--- config.mk ---
export PLATFORM = asap7
export DESIGN_NAME = rms_window_accum
export DESIGN_NICKNAME = d
export VERILOG_FILES = /design/src/rtl/rms_pkg.sv /design/src/rtl/rms_window_ctrl.sv /design/src/rtl/rms_window_accum.sv
export SDC_FILE = /design/constraint.sdc
export NUM_CORES = 1
export LEC_CHECK = 0
export ABC_AREA = 1
export BUFFER_PORTS_ARGS = -buffer_cell BUFx2_ASAP7_75t_R
export CELL_PAD_IN_SITES_DETAIL_PLACEMENT = 1
export CELL_PAD_IN_SITES_GLOBAL_PLACEMENT = 2
export CORE_UTILIZATION = 45
export CORNER = TC
export DETAILED_ROUTE_END_ITERATION = 10
export PLACE_DENSITY_LB_ADDON = 0.1
export SLEW_MARGIN = 10
export SYNTH_ARGS = -nofsm -noshare
export SYNTH_HDL_FRONTEND = slang
export SYNTH_SLANG_ARGS = --single-unit
--- constraint.sdc ---
# times in ps, capacitances in fF
create_clock -name clk_i -period 900 [get_ports clk_i]
set_input_delay 45 -clock clk_i [delete_from_list [all_inputs] [get_ports clk_i]]
set_output_delay 45 -clock clk_i [all_outputs]
set_load 2 [all_outputs]
--- src/rtl/rms_pkg.sv ---
// Shared types and constants for the RMS sum-of-squares path.
package rms_pkg;

   localparam int RMS_NBITS = 4;
   localparam int RMS_SQ_W  = 8;

   typedef enum logic [1:0] {
      IDLE  = 2'd0,
      ALIGN = 2'd1,
      RUN   = 2'd2
   } rms_state_t;

   function automatic int rms_acc_w(input int log2_win);
      return 8 + log2_win;
   endfunction

endpackage

--- src/rtl/rms_window_ctrl.sv ---
// Sequencer for the window accumulator: IDLE/ALIGN/RUN FSM, sync-delay counter and
// window counter. Emits registered per-sample valid/first/last strobes.
module rms_window_ctrl
   import rms_pkg::*;
#(
   parameter int LOG2_WIN   = 10,
   parameter int SYNC_DELAY = 2
) (
   input  logic       i_clk,
   input  logic       i_rst,
   input  logic       i_sync,
   output logic       o_smp_vld,
   output logic       o_smp_first,
   output logic       o_smp_last,
   output rms_state_t o_state
);

   localparam int                  DLY_W    = 4;
   localparam logic [DLY_W-1:0]    DLY_LAST = DLY_W'((SYNC_DELAY == 0) ? 0 : SYNC_DELAY - 1);
   localparam logic [LOG2_WIN-1:0] WIN_LAST = '1;

   rms_state_t          r_state;
   logic [DLY_W-1:0]    r_dly_cnt;
   logic [LOG2_WIN-1:0] r_win_cnt;
   logic                r_smp_vld;
   logic                r_smp_first;
   logic                r_smp_last;

   logic                w_smp_en;
   logic [LOG2_WIN-1:0] w_cnt_cur;

   // A sync restarts the window count, and with no alignment delay the sync edge
   // itself captures sample 0 of the new window.
   always_comb begin
      w_cnt_cur = i_sync ? '0 : r_win_cnt;
      w_smp_en  = 1'b0;
      if (i_sync) begin
         w_smp_en = (SYNC_DELAY == 0);
      end else begin
         case (r_state)
            ALIGN:   w_smp_en = (r_dly_cnt == DLY_LAST);
            RUN:     w_smp_en = 1'b1;
            default: w_smp_en = 1'b0;
         endcase
      end
   end

   always_ff @(posedge i_clk or posedge i_rst) begin
      if (i_rst) begin
         r_state     <= IDLE;
         r_dly_cnt   <= '0;
         r_win_cnt   <= '0;
         r_smp_vld   <= 1'b0;
         r_smp_first <= 1'b0;
         r_smp_last  <= 1'b0;
      end else begin
         r_smp_vld   <= w_smp_en;
         r_smp_first <= w_smp_en && (w_cnt_cur == '0);
         r_smp_last  <= w_smp_en && (w_cnt_cur == WIN_LAST);

         if (w_smp_en) begin
            r_win_cnt <= w_cnt_cur + 1'b1;
         end else if (i_sync) begin
            r_win_cnt <= '0;
         end

         if (i_sync) begin
            r_dly_cnt <= '0;
            if (SYNC_DELAY == 0) begin
               r_state <= RUN;
            end else begin
               r_state <= ALIGN;
            end
         end else begin
            case (r_state)
               ALIGN: begin
                  if (r_dly_cnt == DLY_LAST) begin
                     r_state <= RUN;
                  end else begin
                     r_dly_cnt <= r_dly_cnt + 1'b1;
                  end
               end
               default: r_state <= r_state;
            endcase
         end
      end
   end

   assign o_smp_vld   = r_smp_vld;
   assign o_smp_first = r_smp_first;
   assign o_smp_last  = r_smp_last;
   assign o_state     = r_state;

endmodule

--- src/rtl/rms_window_accum.sv ---
// Windowed sum-of-squares of the 4-bit RMS mux sample: capture, square, accumulate,
// and hand each window result to the slow side over valid/ready.
module rms_window_accum
   import rms_pkg::*;
#(
   parameter  int LOG2_WIN   = 10,
   parameter  int SYNC_DELAY = 2,
   localparam int ACC_W      = rms_acc_w(LOG2_WIN)
) (
   input  logic                 clk_i,
   input  logic                 rst_i,
   input  logic                 sync_i,
   input  logic [RMS_NBITS-1:0] in_i,
   output logic [ACC_W-1:0]     sum_o,
   output logic                 sum_valid_o,
   input  logic                 sum_ready_i,
   output logic                 overrun_o,
   output logic                 running_o
);

   logic                 w_smp_vld;
   logic                 w_smp_first;
   logic                 w_smp_last;
   rms_state_t           w_state;

   logic [RMS_NBITS-1:0] r_in;
   logic [RMS_SQ_W-1:0]  r_sq;
   logic                 r_sq_vld;
   logic                 r_sq_first;
   logic                 r_sq_last;
   logic [ACC_W-1:0]     r_acc;
   logic [ACC_W-1:0]     r_sum;
   logic                 r_sum_vld;
   logic                 r_overrun;

   logic [ACC_W-1:0]     w_acc_next;
   logic                 w_load;
   logic                 w_xfer;

   rms_window_ctrl #(
      .LOG2_WIN   (LOG2_WIN),
      .SYNC_DELAY (SYNC_DELAY)
   ) u_ctrl (
      .i_clk       (clk_i),
      .i_rst       (rst_i),
      .i_sync      (sync_i),
      .o_smp_vld   (w_smp_vld),
      .o_smp_first (w_smp_first),
      .o_smp_last  (w_smp_last),
      .o_state     (w_state)
   );

   // Capture and square stages; a sync drops whatever sample is between them.
   always_ff @(posedge clk_i or posedge rst_i) begin
      if (rst_i) begin
         r_in       <= '0;
         r_sq       <= '0;
         r_sq_vld   <= 1'b0;
         r_sq_first <= 1'b0;
         r_sq_last  <= 1'b0;
      end else begin
         r_in       <= in_i;
         r_sq       <= RMS_SQ_W'(r_in) * RMS_SQ_W'(r_in);
         r_sq_vld   <= w_smp_vld && !sync_i;
         r_sq_first <= w_smp_first;
         r_sq_last  <= w_smp_last;
      end
   end

   // The first square of a window starts from zero so no earlier sum can leak in.
   assign w_acc_next = (r_sq_first ? '0 : r_acc) + ACC_W'(r_sq);
   assign w_load     = r_sq_vld && r_sq_last;
   assign w_xfer     = r_sum_vld && sum_ready_i;

   // Result handshake: sum_valid_o stays high until a clock edge sees it together with
   // sum_ready_i; sum_o never changes while valid is high and ready is low, and a
   // result landing in that state is dropped and flagged on overrun_o.
   always_ff @(posedge clk_i or posedge rst_i) begin
      if (rst_i) begin
         r_acc     <= '0;
         r_sum     <= '0;
         r_sum_vld <= 1'b0;
         r_overrun <= 1'b0;
      end else begin
         if (sync_i || w_load) begin
            r_acc <= '0;
         end else if (r_sq_vld) begin
            r_acc <= w_acc_next;
         end

         if (w_load && (!r_sum_vld || w_xfer)) begin
            r_sum     <= w_acc_next;
            r_sum_vld <= 1'b1;
         end else if (w_xfer) begin
            r_sum_vld <= 1'b0;
         end

         if (sync_i) begin
            r_overrun <= 1'b0;
         end else if (w_load && r_sum_vld && !w_xfer) begin
            r_overrun <= 1'b1;
         end
      end
   end

   assign sum_o       = r_sum;
   assign sum_valid_o = r_sum_vld;
   assign overrun_o   = r_overrun;
   assign running_o   = (w_state == RUN);

endmodule

==> results of run 1 <==
[power by group through the flow]
stage / clock, uW / combinational [uW] / sequential (uW)
floorplan: 0 / 46.6 / 76.8
global placement: 0 / 43.4 / 79.3
detailed placement: 0 / 44.1 / 79.4
CTS: 72.3 / 44.7 / 77.5
global route: 75.8 / 47.7 / 78.0
finish: 71.0 / 44.3 / 77.4
[flip-flops by register name, summed over array words and instances (netlist names)]
register and cells:
r_sq_last 1, overrun_o 1, u_ctrl.o_smp_first 1, r_in 4, u_ctrl.o_smp_vld 1, r_sq 7
u_ctrl.o_state 2, r_sq_first 1, sum_valid_o 1, u_ctrl.r_dly_cnt 4, sum_o 18, r_acc 18
r_sq_vld 1, u_ctrl.o_smp_last 1, u_ctrl.r_win_cnt 10
[stage by stage]
| stage | util (%) | total power (uW) |
|---|---|---|
| finish | 53.4 | 193 |
| global route | 53.4 | 201 |
| CTS | 53.4 | 195 |
| detailed placement | 51.4 | 124 |
| global placement | 51.4 | 123 |
| floorplan | - | 123 |
[synthesized netlist by cell type (all sizes together) (6+ instances only)]
cell type | instances | area, sq um
DFFASRHQN | 71 | 26.9
NOR2 | 60 | 5.25
AND3 | 15 | 1.31
NAND3 | 10 | 1.60
AOI21 | 23 | 2.68
AO32 | 8 | 0.933
NAND2 | 30 | 2.92
XNOR2 | 6 | 0.962
INV | 103 | 4.64
AO21 | 12 | 1.05
BUF | 11 | 1.22
XOR2 | 17 | 2.73
OAI21 | 18 | 2.10
[cells by family (layout without fill, tap and decap cells)]
| kind of cell | Yosys count | count (layout) | share of synthesized area [%] |
|---|---|---|---|
| other cells | 1 | 71 | 0.0757 |
| xor+xnor | 23 | 23 | 6.38 |
| buf+inv | 114 | 156 | 10.1 |
| flops | 71 | 71 | 46.6 |
| simple gates | 132 | 132 | 22.3 |
| compound gates | 74 | 74 | 14.5 |
[critical path, delay by kind of cell (launching register included)]
family	cells	cell delay, ps
flops	1	111
compound gates	3	75
buf+inv	1	47
xor+xnor	1	31
simple gates	5	101
[worst paths after layout]
check / slack (ps) / start / cells after the start / to
worst max-delay path: 509 / r_sq_first$_DFF_PP0_ / 10 / r_acc[16]$_DFFE_PP0P_
min in group asynchronous: 37 / rst_i / 3 / sum_o[13]$_DFFE_PP0P_
worst max register to register: 509 / r_sq_first$_DFF_PP0_ / 10 / r_acc[16]$_DFFE_PP0P_
worst min-delay path: 7 / sum_ready_i / 3 / sum_valid_o$_DFFE_PP0P_
worst min register to register: 44 / u_ctrl.o_smp_first$_DFF_PP0_ / 1 / r_sq_first$_DFF_PP0_
max in group asynchronous: 805 / rst_i / 3 / r_in[0]$_DFF_PP0_
[final cells by class]
cell class                      count  area [sq um]
Clock buffer                       14          1.88
Clock inverter                      1        0.0729
Multi-Input combinational cell    229          25.0
Fill cell                         897          58.2
Timing Repair Buffer               38          2.80
Tie cell                           71          3.11
Inverter                          103          4.65
Tap cell                           82          2.39
Sequential cell                    71          26.9
[routing by layer]
metal / GRT usage, % / part of all wire [%] / vias up / routed length, microns
M5: 2.69 / 2.9 / 0 / 29
M3: 15.8 / 54 / 82 / 528
M6: 0 / 0 / 0 / 0
M7: 0 / 0 / - / 0
M2: 15.3 / 39 / 2024 / 386
M1: - / - / 1419 / -
M4: 2.06 / 4.2 / 32 / 41
==> impl_metrics.env, run 1 <==
export IMPL_outcome="finished clean"
export IMPL_fin_nets=531
export IMPL_hp_class="primary input to register"
export IMPL_boundaryPins=29
export IMPL_mostFrequentLayoutCell="INVx1"
export IMPL_drt_first_iter_violations=88
export IMPL_layout_setup_ws_ps=509
export IMPL_cp_arrival_ps=433
export IMPL_ys_ff_latch=71
export IMPL_clock_fmax_mhz=2560
export IMPL_finalMaxSlewViolations=0
export IMPL_post_route_drc_count=0
export IMPL_powerDensity_nw_per_um2=2890
export IMPL_timing_final_crit_period_ps=391
export IMPL_grt_overflow=0
export IMPL_fin_area_sq_um=66.8
export IMPL_wl_per_cell_microns=1.62
export IMPL_cp_end_kind="register"
export IMPL_ys_seq_area_share_pct=46.6
export IMPL_drt_first_pass_iters=3
export IMPL_dieArea_sq_um=178
export IMPL_ys_flop_type="DFFASRHQNx1"
export IMPL_drive_gt1_share_pct=18.6
export IMPL_grt_pass1_wl_microns=1680
export IMPL_ant_nets=0
export IMPL_chipWidth_microns=13.3
export IMPL_path_cells="INVx6 -> OA21x2 -> NOR2x1 -> NAND2x2 -> NOR2x1 -> NAND2x2 -> AOI21x1 -> NAND2x1 -> XOR2x2 -> OAI21x1"
export IMPL_slowest_delay_ps=111
export IMPL_dp_hpwl_microns=751
export IMPL_power_share_clock_pct=36.8
export IMPL_track_usage_pct=7.33
export IMPL_p_leak_uw=0.0462
export IMPL_cts_num_sinks=71
export IMPL_skew_ps=4.09
export IMPL_p_sw_uw=68.6
export IMPL_clk_latency_ps=63
export IMPL_switching_share_pct=35.6
export IMPL_placed_cells=586
export IMPL_grt_start_max_net_pins=72
export IMPL_async_flop_share_pct=100
export IMPL_syn_area_sq_um=57.8
export IMPL_gp_congestion=0.515
export IMPL_clk_path_buf_depth=2
export IMPL_syn_inst=415
export IMPL_clkTransAtPathRegs_ps=21
export IMPL_ctsHoldBuffers=8
export IMPL_p_int_uw=124
export IMPL_maxCapViolCount=0
export IMPL_worst_pin_slew_ps=224
export IMPL_finalSetupViolations=0
export IMPL_crit_type="register to register"
export IMPL_rows=41
export IMPL_postCtsSetupBuffers=0
export IMPL_rsz0062_at_grt="false"
export IMPL_totalWireLength_microns=986
export IMPL_die_height_microns=13.3
export IMPL_peakVddDrop_v=0.00163
export IMPL_cts_made_buffers=9
export IMPL_finalHoldViolCount=0
export IMPL_vias_per_cell=5.84
export IMPL_cts_htree_levels=3
export IMPL_start_util_pct=46.2
export IMPL_setup_tns_ps=0
export IMPL_yosys_warnings=1
export IMPL_place_ws_ps=508
export IMPL_crit_fanout=20
export IMPL_layout_common_cells="INVx1, DFFASRHQNx1, TIEHIx1, NOR2x1, BUFx2"
export IMPL_cpMaxStageDelayCell="DFFASRHQNx1"
export IMPL_hold_ws_ps=7.19
export IMPL_seqPwrFrac_pct=40.2
export IMPL_cp_start_kind="register"
export IMPL_cts_resized=0
export IMPL_stdcell_count=609
export IMPL_cts_tree="done"
export IMPL_grt_pass1_vias=3636
export IMPL_ys_types=32
export IMPL_avgSynthCellArea_sq_um=0.139
export IMPL_layout_worst_path_cycle_share_pct=43.5
export IMPL_critPathRequiredTime_ps=941
export IMPL_maxSlewHeadroom_pct=30.0
export IMPL_areaGrowthSynthToFinish_pct=15.6
export IMPL_cts_root_buf="BUFx4"
export IMPL_diodes=0
export IMPL_core_sq_um=125
export IMPL_placed_area_sq_um=64.2
export IMPL_numPortBuffers=28
export IMPL_share_comb_of_total_power_pct=23.0
export IMPL_via_count=3557
Note: power is estimated with default switching activity, not from simulation.
==> run 2, diff against run 1 <==
Settings changed: CORE_UTILIZATION 45 to 37.
Clock period 900 ps to 335 ps, I/O delays scaled along.
==> run 2 against run 1 <==
Design area rose by 4.0%. Worst hold slack improved by 0.57 ps. Via count rose by 3.9%. Fmax rose by 21%. Utilization fell by 7.4 points. Non-clock buffer count rose by 27. Critical path depth rose by 1. Critical path type unchanged. Largest cell class unchanged. Largest power group unchanged.
==> impl_metrics.env, run 2 (same netlist as run 1, synthesis figures left out) <==
export IMPL_cp_num_buf_inv=2
export IMPL_mostFrequentLayoutCell="INVx1"
export IMPL_power_share_clock_pct=35.2
export IMPL_die_height_microns=14.5
export IMPL_seqPwrFrac_pct=37.9
export IMPL_boundaryPins=29
export IMPL_diodes=0
export IMPL_cts_htree_levels=3
export IMPL_wl_per_cell_microns=1.59
export IMPL_grt_pass1_vias=3592
export IMPL_fin_area_sq_um=69.4
export IMPL_grt_start_max_net_pins=48
export IMPL_timing_final_crit_period_ps=324
export IMPL_hp_class="primary input to asynchronous set/reset pin"
export IMPL_clkTransAtPathRegs_ps=22
export IMPL_totalWireLength_microns=1030
export IMPL_cts_tree="done"
export IMPL_grt_overflow=0
export IMPL_clk_path_buf_depth=2
export IMPL_worst_pin_slew_ps=129
export IMPL_drive_gt1_share_pct=22.9
export IMPL_outcome="finished clean"
export IMPL_maxCapViolCount=0
export IMPL_finalMaxSlewViolations=0
export IMPL_clk_latency_ps=63
export IMPL_cts_made_buffers=9
export IMPL_gp_congestion=0.519
export IMPL_start_util_pct=38.3
export IMPL_numPortBuffers=28
export IMPL_grt_pass1_wl_microns=1690
export IMPL_powerDensity_nw_per_um2=7670
export IMPL_vias_per_cell=5.73
export IMPL_critical_path_cell_count=11
export IMPL_rsz0062_at_grt="true"
export IMPL_finalSetupViolations=0
export IMPL_slowest_delay_ps=62
export IMPL_cp_start_kind="register"
export IMPL_cp_end_kind="register"
export IMPL_ff2ff_path_depth=11
export IMPL_path_cells="BUFx6f -> INVx6 -> OA21x2 -> NOR2x2 -> NAND2x2 -> NOR2x1 -> NAND2x2 -> AOI21x1 -> NAND2x1 -> XOR2x2 -> OAI21x1"
export IMPL_crit_top_cell="NAND2x2"
export IMPL_p_sw_uw=192
export IMPL_layout_worst_path_cycle_share_pct=96.8
export IMPL_finalHoldViolCount=0
export IMPL_stdcell_count=645
export IMPL_p_leak_uw=0.0498
export IMPL_switching_share_pct=36.1
export IMPL_peakVddDrop_v=0.00191
export IMPL_dp_hpwl_microns=763
export IMPL_layout_setup_ws_ps=10.8
export IMPL_placed_area_sq_um=65.4
export IMPL_cpMaxStageDelayCell="DFFASRHQNx1"
export IMPL_drt_first_iter_violations=87
export IMPL_areaGrowthSynthToFinish_pct=20.2
export IMPL_clock_fmax_mhz=3080
export IMPL_crit_fanout=12
export IMPL_core_sq_um=151
export IMPL_maxSlewHeadroom_pct=59.7
export IMPL_cts_num_sinks=71
export IMPL_critPathRequiredTime_ps=378
export IMPL_layout_common_cells="INVx1, DFFASRHQNx1, TIEHIx1, NOR2x1, BUFx2"
export IMPL_cp_arrival_ps=367
export IMPL_crit_type="register to register"
export IMPL_cts_root_buf="BUFx4"
export IMPL_total_power_uw=533
export IMPL_path_delay_family="simple AND/OR/NAND/NOR gates"
export IMPL_rows=45
export IMPL_placed_cells=602
export IMPL_ant_nets=0
export IMPL_dieArea_sq_um=210
export IMPL_via_count=3696
export IMPL_post_route_drc_count=0
export IMPL_skew_ps=4.16
export IMPL_track_usage_pct=6.32
export IMPL_place_ws_ps=-0.666
export IMPL_chipWidth_microns=14.5
export IMPL_share_comb_of_total_power_pct=26.8
export IMPL_p_int_uw=340
export IMPL_fin_nets=558
export IMPL_hold_ws_ps=7.76
export IMPL_drt_first_pass_iters=3
## run 2: cell types whose count changed in the layout (fill, tap and decap cells not counted), sizes merged
| cell | delta |
|---|---|
| BUF | +28 |
## run 2: power groups by stage
stage	logic (uW)	clock network, uW	registers [uW]
after floorplan	125	0	206
after global placement	133	0	207
after detailed placement	134	0	207
after CTS	138	193	202
after global routing	152	200	203
final	143	188	202
## run 2: per-stage QoR
stage               TNS, ps  util, %
floorplan                 0        -
global placement          0     43.3
detailed placement   -0.708     43.3
CTS                       0     45.4
global route         -0.396     46.0
finish                    0     46.0
## run 2: repair_timing
item / CTS / global route
hold buffers: 17 / 4
setup buffers: 0 / 6
gates resized for setup: 0 / 1
setup endpoints to repair: 0 / 7
endpoints found under the hold margin: 32 / 4
## run 2: layer usage
metal,routed length [microns],track usage (%),vias up,part of all wire (%)
M6,0,0,0,0
M7,0,0,-,0
M3,522,12.9,67,51
M2,441,14.1,2130,43
M5,26,2.34,0,2.5
M4,36,1.58,25,3.5
M1,-,-,1474,-
## run 2: area by class of cell
type / instances / area [sq um]
Multi-Input combinational cell: 229 / 25.0
Clock inverter: 1 / 0.0875
Tie cell: 71 / 3.11
Clock buffer: 15 / 1.82
Timing Repair Buffer: 65 / 5.21
Tap cell: 90 / 2.62
Fill cell: 1036 / 81.5
Inverter: 103 / 4.65
Sequential cell: 71 / 26.9
## run 2: final timing paths
check,start,end,slack (ps)
min in group clk_i,sync_i,u_ctrl.r_win_cnt[9]$_DFF_PP0_,10
min,rst_i,sum_o[12]$_DFFE_PP0P_,8
max,r_sq_first$_DFF_PP0_,r_acc[13]$_DFFE_PP0P_,11
max in group asynchronous,rst_i,r_in[0]$_DFF_PP0_,225
min reg2reg,u_ctrl.o_smp_first$_DFF_PP0_,r_sq_first$_DFF_PP0_,44
max reg2reg,r_sq_first$_DFF_PP0_,r_acc[13]$_DFFE_PP0P_,11
## run 2: tightest hold or removal path, cell delays in order
cell and delay, ps:
BUFx2 15, BUFx2 17, BUFx2 18, INVx2 42
==> run 3, diff against run 2 <==
Settings changed: CELL_PAD_IN_SITES_GLOBAL_PLACEMENT 2 to 1, CORE_UTILIZATION 37 to 45, REMOVE_ABC_BUFFERS set to 1.
==> run 3 against run 2 <==
Register-to-register slack gained 5 ps. Fmax grew 1.5%. Critical path depth is the same. Via count grew 1.3%. Clock power is essentially flat. Flip-flop and latch count is the same. Wire length shrank 1.4%. Global-route usage grew 1.1 points. Highest routed layer unchanged.
==> impl_metrics.env, run 3 (same netlist as run 1, synthesis figures left out) <==
export IMPL_p_sw_uw=193
export IMPL_power_share_clock_pct=34.6
export IMPL_crit_fanout=12
export IMPL_total_power_uw=535
export IMPL_fill_cells=916
export IMPL_wl_per_cell_microns=1.59
export IMPL_cp_end_kind="register"
export IMPL_seqPwrFrac_pct=37.9
export IMPL_via_count=3745
export IMPL_crit_top_cell="NAND2x2"
export IMPL_fin_nets=559
export IMPL_mostFrequentLayoutCell="INVx1"
export IMPL_grt_overflow=0
export IMPL_min_from="in_i[3]"
export IMPL_ff2ff_path_depth=11
export IMPL_layout_worst_path_cycle_share_pct=95.4
export IMPL_cts_tree="done"
export IMPL_maxSlewHeadroom_pct=58.4
export IMPL_rsz0062_at_grt="true"
export IMPL_placed_area_sq_um=65.2
export IMPL_p_leak_uw=0.0506
export IMPL_layout_common_cells="INVx1, DFFASRHQNx1, TIEHIx1, NOR2x1, BUFx2"
export IMPL_gp_congestion=0.500
export IMPL_p_int_uw=342
export IMPL_clk_path_buf_depth=2
export IMPL_worstHoldEndpoint="r_in[3]$_DFF_PP0_"
export IMPL_wl_m4_microns=42
export IMPL_start_util_pct=46.2
export IMPL_diodes=0
export IMPL_worst_pin_slew_ps=133
export IMPL_finalMaxSlewViolations=0
export IMPL_core_sq_um=125
export IMPL_grt_pass1_wl_microns=1690
export IMPL_dieArea_sq_um=178
export IMPL_numPortBuffers=28
export IMPL_drive_gt1_share_pct=23.4
export IMPL_totalWireLength_microns=1010
export IMPL_hp_class="primary input to register"
export IMPL_slowest_delay_ps=63
export IMPL_areaGrowthSynthToFinish_pct=20.3
export IMPL_dp_hpwl_microns=763
export IMPL_grt_pass1_vias=3598
export IMPL_maxCapViolCount=0
export IMPL_cp_num_buf_inv=2
export IMPL_min_path_cells=4
export IMPL_cts_root_buf="BUFx4"
export IMPL_finalSetupViolations=0
export IMPL_cp_start_kind="register"
export IMPL_drt_first_iter_violations=31
export IMPL_rows=41
export IMPL_cts_num_sinks=71
export IMPL_drt_first_pass_iters=3
export IMPL_regToRegEndpoint="r_acc[16]$_DFFE_PP0P_"
export IMPL_finalHoldViolCount=0
export IMPL_post_route_util_pct=55.6
export IMPL_clkTransAtPathRegs_ps=22
export IMPL_regToRegStartpoint="r_sq_first$_DFF_PP0_"
export IMPL_ant_nets=0
export IMPL_clk_latency_ps=63
export IMPL_critPathRequiredTime_ps=380
export IMPL_post_route_drc_count=0
export IMPL_path_cells="BUFx6f -> INVx6 -> OA21x2 -> NOR2x2 -> NAND2x2 -> NOR2x1 -> NAND2x2 -> AOI21x1 -> NAND2x1 -> XOR2x2 -> OAI21x1"
export IMPL_vias_per_cell=5.88
export IMPL_clock_fmax_mhz=3130
export IMPL_multi_input_area_sq_um=25.2
export IMPL_fin_area_sq_um=69.5
export IMPL_seq_area_sq_um=26.9
export IMPL_track_usage_pct=7.40
export IMPL_wl_m2_microns=410
export IMPL_die_height_microns=13.3
export IMPL_wl_m3_microns=536
export IMPL_peakVddDrop_v=0.00515
export IMPL_skew_ps=4.33
export IMPL_cpMaxStageDelayCell="DFFASRHQNx1"
export IMPL_boundaryPins=29
export IMPL_switching_share_pct=36.0
export IMPL_outcome="finished clean"
export IMPL_chipWidth_microns=13.3
export IMPL_grt_start_max_net_pins=45
export IMPL_cp_arrival_ps=364
export IMPL_timing_final_crit_period_ps=319
export IMPL_reg2reg_slack_ps=16
export IMPL_crit_type="register to register"
export IMPL_path_delay_family="simple AND/OR/NAND/NOR gates"
export IMPL_share_comb_of_total_power_pct=27.5
export IMPL_cts_htree_levels=3
export IMPL_top_layer_used="M5"
export IMPL_powerDensity_nw_per_um2=7690
export IMPL_cts_made_buffers=9
-- run 3: how the worst max path moves through the flow --
stage	start	end	slack, ps	cells after the start
5_1_grt	r_sq_first$_DFF_PP0_	r_acc[16]$_DFFE_PP0P_	-2	12
3_3_place_gp	r_sq_first$_DFF_PP0_	r_acc[16]$_DFFE_PP0P_	9	11
2_1_floorplan	r_sq_first$_DFF_PP0_	sum_o[8]$_DFFE_PP0P_	-24	10
6_report	r_sq_first$_DFF_PP0_	r_acc[16]$_DFFE_PP0P_	16	11
4_1_cts	r_sq_first$_DFF_PP0_	r_acc[16]$_DFFE_PP0P_	4	11
3_5_place_dp	r_sq_first$_DFF_PP0_	r_acc[16]$_DFFE_PP0P_	3	11
-- run 3: what timing repair did --
action	CTS	global route
setup endpoints to repair	0	7
hold buffers	18	3
endpoints found under the hold margin	35	3
setup buffers	0	7
gates resized for setup	0	4
-- run 3: layer usage --
layer,track usage [%],vias to the layer above
M1,-,1474
M2,16.3,2135
M3,15.5,107
M4,2.26,29
M5,2.23,0
M6,0,0
M7,0,-
-- run 3: layout make-up --
type | count | area share, %
clock buffer | 14 | 2.56
clock inverter | 1 | 0.126
tie | 71 | 4.47
inverter | 103 | 6.71
sequential | 71 | 38.7
tap | 82 | 3.44
timing repair buffer | 66 | 7.70
multi-input combinational | 229 | 36.3
-- run 3: power groups by stage --
stage          sequential [uW]  combinational, uW  clock, uW
2_1_floorplan              211                103          0
3_3_place_gp               207                131          0
3_5_place_dp               208                132          0
4_1_cts                    202                136        188
5_1_grt                    204                156        196
6_report                   203                147        185
-- run 3: worst register-to-register path: cells and delay by family, from the launching register on --
kind                   cells  stage delay [ps]
XOR/XNOR                   1               31
AO/OA/AOI/OAI              3               72
flip-flops                 1               63
AND/OR/NAND/NOR            5               92
buffers and inverters      2               43
-- run 3: metrics by stage --
step	hold WS, ps	cells	setup TNS [ps]	worst slack [ps]
after floorplan	6.37	474	-207	-23.9
after global placement	22.2	594	0	8.77
after detailed placement	22.2	594	0	3.40
after CTS	0.713	627	0	4.36
after global routing	0.622	637	-1.97	-1.54
final	4.43	637	0	15.5
